<file path="config.mk">
export PLATFORM = asap7
export DESIGN_NAME = imem_fetch_ctrl
export DESIGN_NICKNAME = d
export VERILOG_FILES = /design/src/rtl/imem_fetch_ctrl.sv
export SDC_FILE = /design/constraint.sdc
export NUM_CORES = 1
export LEC_CHECK = 0
export ABC_AREA = 1
export BUFFER_PORTS_ARGS = -buffer_cell BUFx2_ASAP7_75t_R
export CAP_MARGIN = 40
export CORE_MARGIN = 1
export CORE_UTILIZATION = 40
export CORNER = BC
export CTS_CLUSTER_SIZE = 10
export DETAILED_ROUTE_END_ITERATION = 8
export GPL_ROUTABILITY_DRIVEN = 0
export GPL_TIMING_DRIVEN = 0
export PLACE_DENSITY_LB_ADDON = 0.15
export SLEW_MARGIN = 20
export SYNTH_ARGS = -nofsm -noshare
export SYNTH_HDL_FRONTEND = slang
export SYNTH_SLANG_ARGS = --single-unit
export TNS_END_PERCENT = 1
</file>
<file path="constraint.sdc">
# times in ps, capacitances in fF
create_clock -name clk -period 250 [get_ports clk]
set_input_delay 37.5 -clock clk [delete_from_list [all_inputs] [get_ports clk]]
set_output_delay 37.5 -clock clk [all_outputs]
set_load 2 [all_outputs]
</file>
<file path="src/rtl/imem_fetch_ctrl.sv">
// Instruction-fetch sequencer: owns the fetch PC, drives the async-read IMEM and buffers words for decode.
// Optional performance counters are compiled in with `define IMEM_FETCH_PERF_EN.
module imem_fetch_ctrl #(
  parameter logic [31:0] RESET_PC  = 32'h0040_0000,
  parameter int          ADDR_W    = 11,
  parameter int          BUF_DEPTH = 2
) (
  input  logic                         clk,
  input  logic                         rst,
  output logic [ADDR_W-1:0]            im_addr,
  input  logic [31:0]                  im_rdata,
  input  logic                         redirect_valid,
  input  logic [31:0]                  redirect_pc,
  output logic                         inst_valid,
  input  logic                         inst_ready,
  output logic [31:0]                  inst_word,
  output logic [31:0]                  inst_pc,
  output logic [31:0]                  fetch_pc,
  output logic [$clog2(BUF_DEPTH):0]   buf_count
`ifdef IMEM_FETCH_PERF_EN
  ,
  output logic [31:0]                  perf_fetch_cnt,
  output logic [31:0]                  perf_flush_cnt
`endif
);

  localparam int PTR_W = $clog2(BUF_DEPTH);
  localparam int CNT_W = PTR_W + 1;
  localparam logic [CNT_W-1:0] DEPTH_C = CNT_W'(BUF_DEPTH);

  logic [31:0]      pc_reg, pc_next;
  logic [CNT_W-1:0] count_reg, count_next;
  logic [PTR_W-1:0] wr_ptr_reg, wr_ptr_next;
  logic [PTR_W-1:0] rd_ptr_reg, rd_ptr_next;
  logic             push, pop;
  logic [31:0]      pc_offset;

  logic [31:0] pc_mem   [BUF_DEPTH];
  logic [31:0] word_mem [BUF_DEPTH];

  assign pc_offset = pc_reg - RESET_PC;
  assign im_addr   = pc_offset[ADDR_W+1:2];
  assign fetch_pc  = pc_reg;
  assign buf_count = count_reg;

  // Head is read straight out of the buffer; zeroed while empty so reset shows clean outputs.
  assign inst_valid = (count_reg != '0);
  assign inst_word  = inst_valid ? word_mem[rd_ptr_reg] : 32'h0;
  assign inst_pc    = inst_valid ? pc_mem[rd_ptr_reg]   : 32'h0;

  always_comb begin
    pop         = inst_valid & inst_ready & ~redirect_valid;
    push        = ~redirect_valid & ((count_reg < DEPTH_C) | pop);
    pc_next     = pc_reg;
    count_next  = count_reg;
    wr_ptr_next = wr_ptr_reg;
    rd_ptr_next = rd_ptr_reg;
    if (redirect_valid) begin
      pc_next     = {redirect_pc[31:2], 2'b00};
      count_next  = '0;
      wr_ptr_next = '0;
      rd_ptr_next = '0;
    end else begin
      if (push) begin
        pc_next     = pc_reg + 32'd4;
        wr_ptr_next = wr_ptr_reg + PTR_W'(1);
      end
      if (pop) begin
        rd_ptr_next = rd_ptr_reg + PTR_W'(1);
      end
      count_next = count_reg + CNT_W'(push) - CNT_W'(pop);
    end
  end

  always_ff @(posedge clk or posedge rst) begin
    if (rst) begin
      pc_reg     <= RESET_PC;
      count_reg  <= '0;
      wr_ptr_reg <= '0;
      rd_ptr_reg <= '0;
    end else begin
      pc_reg     <= pc_next;
      count_reg  <= count_next;
      wr_ptr_reg <= wr_ptr_next;
      rd_ptr_reg <= rd_ptr_next;
    end
  end

  // Storage needs no reset: occupancy alone decides which entries are meaningful.
  always_ff @(posedge clk) begin
    if (push) begin
      pc_mem[wr_ptr_reg]   <= pc_reg;
      word_mem[wr_ptr_reg] <= im_rdata;
    end
  end

`ifdef IMEM_FETCH_PERF_EN
  logic [31:0] fetch_cnt_reg, flush_cnt_reg;

  always_ff @(posedge clk or posedge rst) begin
    if (rst) begin
      fetch_cnt_reg <= '0;
      flush_cnt_reg <= '0;
    end else begin
      if (push && fetch_cnt_reg != 32'hFFFF_FFFF) begin
        fetch_cnt_reg <= fetch_cnt_reg + 32'd1;
      end
      // Only redirects that actually throw away buffered words count as flushes.
      if (redirect_valid && count_reg != '0 && flush_cnt_reg != 32'hFFFF_FFFF) begin
        flush_cnt_reg <= flush_cnt_reg + 32'd1;
      end
    end
  end

  assign perf_fetch_cnt = fetch_cnt_reg;
  assign perf_flush_cnt = flush_cnt_reg;
`endif

endmodule

</file>
==> results of run 1 <==
worst min path at each step:
stage | slack (ps) | depth (start not counted) | to | from
after floorplan | 38 | 2 | fetch_pc[16]$_DFFE_PP0P_ | redirect_pc[16]
after global placement | 44 | 2 | word_mem[1][16]$_DFFE_PP_ | word_mem[1][16]$_DFFE_PP_
after detailed placement | 44 | 2 | word_mem[1][12]$_DFFE_PP_ | word_mem[1][12]$_DFFE_PP_
after CTS | 0.2 | 3 | word_mem[1][25]$_DFFE_PP_ | im_rdata[25]
after global routing | 2 | 3 | buf_count[0]$_DFF_PP0_ | redirect_valid
final | 5 | 3 | buf_count[0]$_DFF_PP0_ | redirect_valid
timing repair:
action	4_1_cts	5_1_grt
setup buffers	1	4
pin swaps	0	1
hold endpoints to repair	103	16
hold buffers	117	13
resized for setup	21	46
endpoints found under the setup margin	62	60
gates cloned	0	6
through the flow:
step | setup WS [ps] | instance area (um^2) | total power, W | TNS [ps] | hold WS (ps)
after CTS | -3.10 | 148 | 0.00331 | -63.2 | 0.162
after global routing | -6.81 | 151 | 0.00343 | -266 | 2.48
after floorplan | 67.4 | 116 | 0.00204 | 0 | 38.2
after detailed placement | 25.9 | 132 | 0.00224 | 0 | 44.0
after global placement | 25.1 | 132 | 0.00224 | 0 | 44.0
final | 0.0519 | 151 | 0.00333 | 0 | 4.80
final cells by class:
cell class                      count  area (um^2)  share of cell area
Inverter                           51         2.38              0.0158
Multi-Input combinational cell    571         57.5               0.381
Sequential cell                   158         49.0               0.325
Clock inverter                     10         1.66              0.0110
Tap cell                          124         3.62              0.0240
Tie cell                           38         1.66              0.0110
Clock buffer                       22         5.00              0.0332
Buffer                             69         6.77              0.0448
Timing Repair Buffer              311         23.2               0.154
cells in the final DEF, fill, tap and decap left out, types with 34 or more instances in the layout:
cell         instances
BUFx2              324
AO21x1             144
DFFHQNx1           124
NOR2x1              97
NAND2x1             91
AOI21x1             71
OA21x2              66
INVx1               47
BUFx3               34
DFFASRHQNx1         34
TIEHIx1             34
worst reg2reg max path, stage delays in order, from the launching register on:
cell and delay (ps):
DFFASRHQNx1 39, BUFx3 19, BUFx3 18, NOR2x2 14, NOR2x2 18, NAND2x2 21, BUFx3 26, BUFx2 31
OA21x2 22
power groups by stage:
stage               sequential (W)  combinational (W)  clock (W)
finish                     0.00135           0.000949    0.00103
global route               0.00136           0.000996    0.00107
CTS                        0.00135           0.000920    0.00104
detailed placement         0.00138           0.000869          0
global placement           0.00137           0.000866          0
floorplan                  0.00137           0.000671          0
logic make-up (layout without fill, tap and decap cells):
kind of cell / count (synthesis) / after routing / share of synthesized area
AND/OR/NAND/NOR: 228 / 230 / 0.188
buffers and inverters: 120 / 463 / 0.0701
flip-flops: 158 / 158 / 0.429
XOR/XNOR: 9 / 9 / 0.0126
AO/OA/AOI/OAI: 332 / 332 / 0.299
other: 2 / 38 / 0.000766
metal layers:
metal | up-vias | share of wire | wire [um] | GRT usage
M2 | 4852 | 0.41 | 1170 | 0.225
M3 | 412 | 0.48 | 1380 | 0.192
M6 | 0 | 0 | 0 | 0
M5 | 0 | 0.025 | 70 | 0.0208
M7 | - | 0 | 0 | 0
M4 | 94 | 0.080 | 227 | 0.0288
M1 | 3515 | - | - | -
==> flow_summary.toml, run 1 <==
[sta]
setup_viol = 0
skew_ps = 6.21
tightest_slew_ps = 65.0
rsz0062_at_grt = "yes"
period_minus_slack_ps = 250
drv_slew = 0
fmax_mhz = 4000
hold_viol = 0
finalCritPeriodShare = 1.00
relSlewSlack = 0.797

[final_layout]
drive_gt1_frac = 0.424
regMostFlops = "word_mem"
nets = 1285
antennaDiodeCount = 0
layout.cells.non_filler = 1354
syn2layout_area_growth_pct = 32.0
largest_reg_flops = 64
fillCellCount = 1581
fin_util = 0.535

[min_path]
worst_hold_path_type = "in2reg"

[worst_setup_path]
crit_cells = 6
r2r_cells = 8
arrival_ps = 212
cpMaxStageDelayCell = "DFFASRHQNx1"
crit_path_start_kind = "flop"
worstSetupEndpoint = "inst_pc[19]"
crit_type = "reg2out"
reg2reg_from = "buf_count[1]$_DFF_PP0_"
critPathMaxStageDelay_ps = 43
cp_num_buf_inv = 4
reg2reg_slack_ps = 31
crit_path_start = "rd_ptr_reg$_DFFE_PP0P_"
cp_common_cell = "BUFx6f"
worst-path-max-fanout = 10
cpLargestDelayFamily = "buffers and inverters"
reg2reg_to = "pc_mem[1][21]$_DFFE_PP_"
crit_required_ps = 213
crit_chain = "BUFx6f -> INVx6 -> BUFx6f -> AO21x1 -> AOI21x1 -> BUFx2"
cp-end-kind = "output pin"

[synth]
synth.top_cells.by_area = "DFFHQNx1 (32%), DFFASRHQNx1 (11%), AO21x1 (11%)"
synth.distinct_cells = 31
yosysSeqAreaShare = 0.429
synth.most_common_cell = "AO21x1"
synth_commonest_cells = "AO21x1 (144), DFFHQNx1 (124), NOR2x1 (97), NAND2x1 (91), AOI21x1 (71)"
syn_inst = 849
yosysTopAreaCellShare = 0.317
yosys_register_bits = 158
ys_warn_count = 1
syn_avg_cell_area_um2 = 0.135
ys.flop_type = "DFFHQNx1"
synth-async-reset-ratio = 0.215
synth_top_cell_by_area = "DFFHQNx1"
syn-cell-area_um2 = 114

[power_and_ir_drop]
clock_power_share = 0.310
p_switching_w = 0.00103
powerDensity_nw_per_um2 = 22100
vdd_drop_max_uv = 6430
intPower_w = 0.00230
seqPwrFrac = 0.405
p_leak_nw = 82.8
switching_share = 0.309
combPwrFrac = 0.285

[die]
start_util = 0.405
core_area_um2 = 282
io_pins = 178
rows = 62
die_y_um = 18.9
die_w_um = 18.9
dieArea_um2 = 357

[clocking]
cts_made_buffers = 17
cts_tree = "done"
clk_path_buf_depth = 2
htree_levels = 4
insertion_delay_ps = 65
cts.sinks = 158
cts_root_buf = "BUFx4"
clkSlewWorstSetupHoldPaths_ps = 14

[detailed_routing]
vias = 8873
drc_errors = 0
vias_per_cell = 6.55
wirelength_um = 2850
wl_per_cell_um = 2.11
final_antenna_net_count = 0
initialDrtViolationCount = 122
drt_first_pass_iters = 4

[global_route]
grt-ovfl-total = 0
grt_pass1_wl_um = 4330
track_usage = 0.0957
grt_max_degree = 17
grt_pass1_vias = 8221

[place]
io_buffers = 170
placed_cells = 1181
place_hpwl_um = 1990

[job]
drv_cap = 0

[status]
status = "completed"
Power figures use the tool's default switching activity.
==> run 2: changes to the inputs <==
--- a/config.mk
+++ b/config.mk
@@ -5,11 +5,11 @@
 export SDC_FILE = /design/constraint.sdc
 export NUM_CORES = 1
 export LEC_CHECK = 0
-export ABC_AREA = 1
+export ABC_AREA = 0
 export BUFFER_PORTS_ARGS = -buffer_cell BUFx2_ASAP7_75t_R
 export CAP_MARGIN = 40
-export CORE_MARGIN = 1
-export CORE_UTILIZATION = 40
+export CORE_MARGIN = 2
+export CORE_UTILIZATION = 55
 export CORNER = BC
 export CTS_CLUSTER_SIZE = 10
 export DETAILED_ROUTE_END_ITERATION = 8
==> run 2 against run 1 <==
  * Clock power barely moved
  * First-iteration DRC count increased by 80%
  * Non-clock buffer count fell by 28
  * Sequential power is essentially flat
  * Clock skew down 2.3 ps
  * Register-to-register slack got worse by 6 ps
  * Count of clock-buffer cells in the layout rose by 1
  * Critical path type unchanged
  * Largest cell class unchanged
==> flow_summary.toml, run 2 <==
[synth]
syn_avg_cell_area_um2 = 0.129
synth.top_cells.by_area = "DFFHQNx1 (33%), DFFASRHQNx1 (12%), NAND2x1 (7.6%)"
yosys_register_bits = 158
synth-async-reset-ratio = 0.215
syn_inst = 851
ys_warn_count = 1
synth_top_cell_by_area = "DFFHQNx1"
ys.flop_type = "DFFHQNx1"
synth.most_common_cell = "DFFHQNx1"
syn-cell-area_um2 = 110
synth.distinct_cells = 27
yosysTopAreaCellShare = 0.329
synth_commonest_cells = "DFFHQNx1 (124), INVx1 (98), NAND2x1 (95), AO21x1 (90), BUFx2 (67)"
yosysSeqAreaShare = 0.446

[final_layout]
layout.cells.non_filler = 1301
regMostFlops = "word_mem"
final_common_cell = "BUFx2"
design_area_um2 = 143
antennaDiodeCount = 0
largest_reg_flops = 64
most-common-layout-cells = "BUFx2 (322), DFFHQNx1 (124), INVx1 (98)"
nets = 1254
syn2layout_area_growth_pct = 30.0
drive_gt1_frac = 0.518
fillCellCount = 1021

[sta]
setup_viol = 0
tns_ps = 0
hold_ws_ps = 2.90
rsz0062_at_grt = "yes"
skew_ps = 3.89
period_minus_slack_ps = 244
hold_viol = 0
relSlewSlack = 0.739
tightest_slew_ps = 83.4
finalCritPeriodShare = 0.976
fmax_mhz = 4100
drv_slew = 0

[die]
start_util = 0.568
rows = 51
io_pins = 178
die_y_um = 18.1
die_w_um = 18.1
dieArea_um2 = 329
core_area_um2 = 193

[clocking]
clk_path_buf_depth = 2
cts_made_buffers = 17
clkSlewWorstSetupHoldPaths_ps = 13
cts.sinks = 158
insertion_delay_ps = 63
cts_root_buf = "BUFx4"
cts_tree = "done"
htree_levels = 4

[power_and_ir_drop]
p_leak_nw = 86.7
seqPwrFrac = 0.401
combPwrFrac = 0.296
clock_power_share = 0.302
power_w = 0.00335
p_switching_w = 0.000985
powerDensity_nw_per_um2 = 23500
intPower_w = 0.00237
switching_share = 0.294
vdd_drop_max_uv = 9110

[detailed_routing]
wirelength_um = 2680
vias_per_cell = 6.68
final_antenna_net_count = 0
initialDrtViolationCount = 220
drt_first_pass_iters = 4
vias = 8686
wl_per_cell_um = 2.06
drc_errors = 0

[job]
drv_cap = 0

[global_route]
grt_pass1_wl_um = 4100
grt-ovfl-total = 0
grt_max_degree = 17
track_usage = 0.0967
grt_pass1_vias = 8015

[worst_setup_path]
crit_required_ps = 213
arrival_ps = 207
worst-path-max-fanout = 10
crit_path_start_kind = "flop"
crit_type = "reg2out"
cp-end-kind = "output pin"

[place]
placed_cells = 1161
placed_area_um2 = 127
io_buffers = 170
place_hpwl_um = 1930

[min_path]
worst_hold_path_type = "in2async"

[status]
status = "completed"
run 2: cell types whose count changed in the layout (fill, tap and decap cells not counted), sizes merged, moves of 14 or more:
cell / delta
AO21: -53
NOR2: -68
OA211: +62
AND2: +45
XNOR2: +23
AOI22: -14
AOI21: -70
INV: +47
BUF: -27
OR4: +18
AO22: -14
OR2: +33
run 2: metrics by stage:
stage | setup slack, ps | utilization
5_1_grt | -1.92 | 0.739
4_1_cts | -1.42 | 0.725
3_3_place_gp | 34.0 | 0.656
6_report | 5.93 | 0.739
3_5_place_dp | 32.9 | 0.657
2_1_floorplan | 44.4 | -
run 2: metal layers:
layer	GRT usage	wire length, um	up-vias
M3	0.197	1300	574
M7	0	0	-
M6	0	0	0
M2	0.210	967	4609
M5	0.0271	103	0
M4	0.0365	309	121
M1	-	-	3382
run 2: worst paths after layout:
path                                         start                        to  slack (ps)  cells past startpoint
setup / recovery            buf_count[1]$_DFF_PP0_             inst_word[27]           6                      6
hold / removal                                 rst  fetch_pc[21]$_DFFE_PP0P_           3                      3
setup reg to reg           fetch_pc[3]$_DFFE_PP0P_  fetch_pc[23]$_DFFE_PP0P_          25                      6
hold reg to reg            pc_mem[0][23]$_DFFE_PP_   pc_mem[0][23]$_DFFE_PP_          46                      2
max in group asynchronous                      rst   fetch_pc[8]$_DFFE_PP0P_         173                      5
min in group clk                       im_rdata[3]  word_mem[0][3]$_DFFE_PP_           3                      3
run 2: cell type report:
class / instances / area [um^2] / area share
Clock inverter: 9 / 1.43 / 0.0100
Tie cell: 38 / 1.66 / 0.0116
Inverter: 98 / 4.29 / 0.0300
Multi-Input combinational cell: 521 / 51.1 / 0.358
Clock buffer: 23 / 4.99 / 0.0349
Buffer: 72 / 6.65 / 0.0466
Sequential cell: 158 / 49.0 / 0.343
Tap cell: 102 / 2.97 / 0.0208
Timing Repair Buffer: 280 / 20.6 / 0.144
run 2: worst max-delay path: stages, from the launching register on:
cell	delay (ps)
DFFASRHQNx1	39
BUFx3	16
NAND2x2	9
BUFx6f	17
BUFx4f	18
OA211x2	27
BUFx2	16
run 2: cell families after synthesis:
family	share of synthesized area
simple gates	0.220
compound gates	0.210
other cells	0.000796
buf+inv	0.0880
xor+xnor	0.0349
flops	0.446
run 2: repair_timing:
item | CTS | global route
endpoints found under the setup margin | 62 | 59
endpoints found under the hold margin | 104 | 30
pin swaps | 1 | 0
setup buffers | 1 | 2
cloned | 0 | 2
hold buffers | 84 | 19
gates resized for setup | 21 | 28
run 2: power by group through the flow:
stage	clock [W]	combinational, W	sequential [W]
CTS	0.00102	0.000975	0.00135
detailed placement	0	0.000932	0.00137
global placement	0	0.000924	0.00137
global route	0.00105	0.00104	0.00135
finish	0.00101	0.000994	0.00134
floorplan	0	0.000727	0.00136
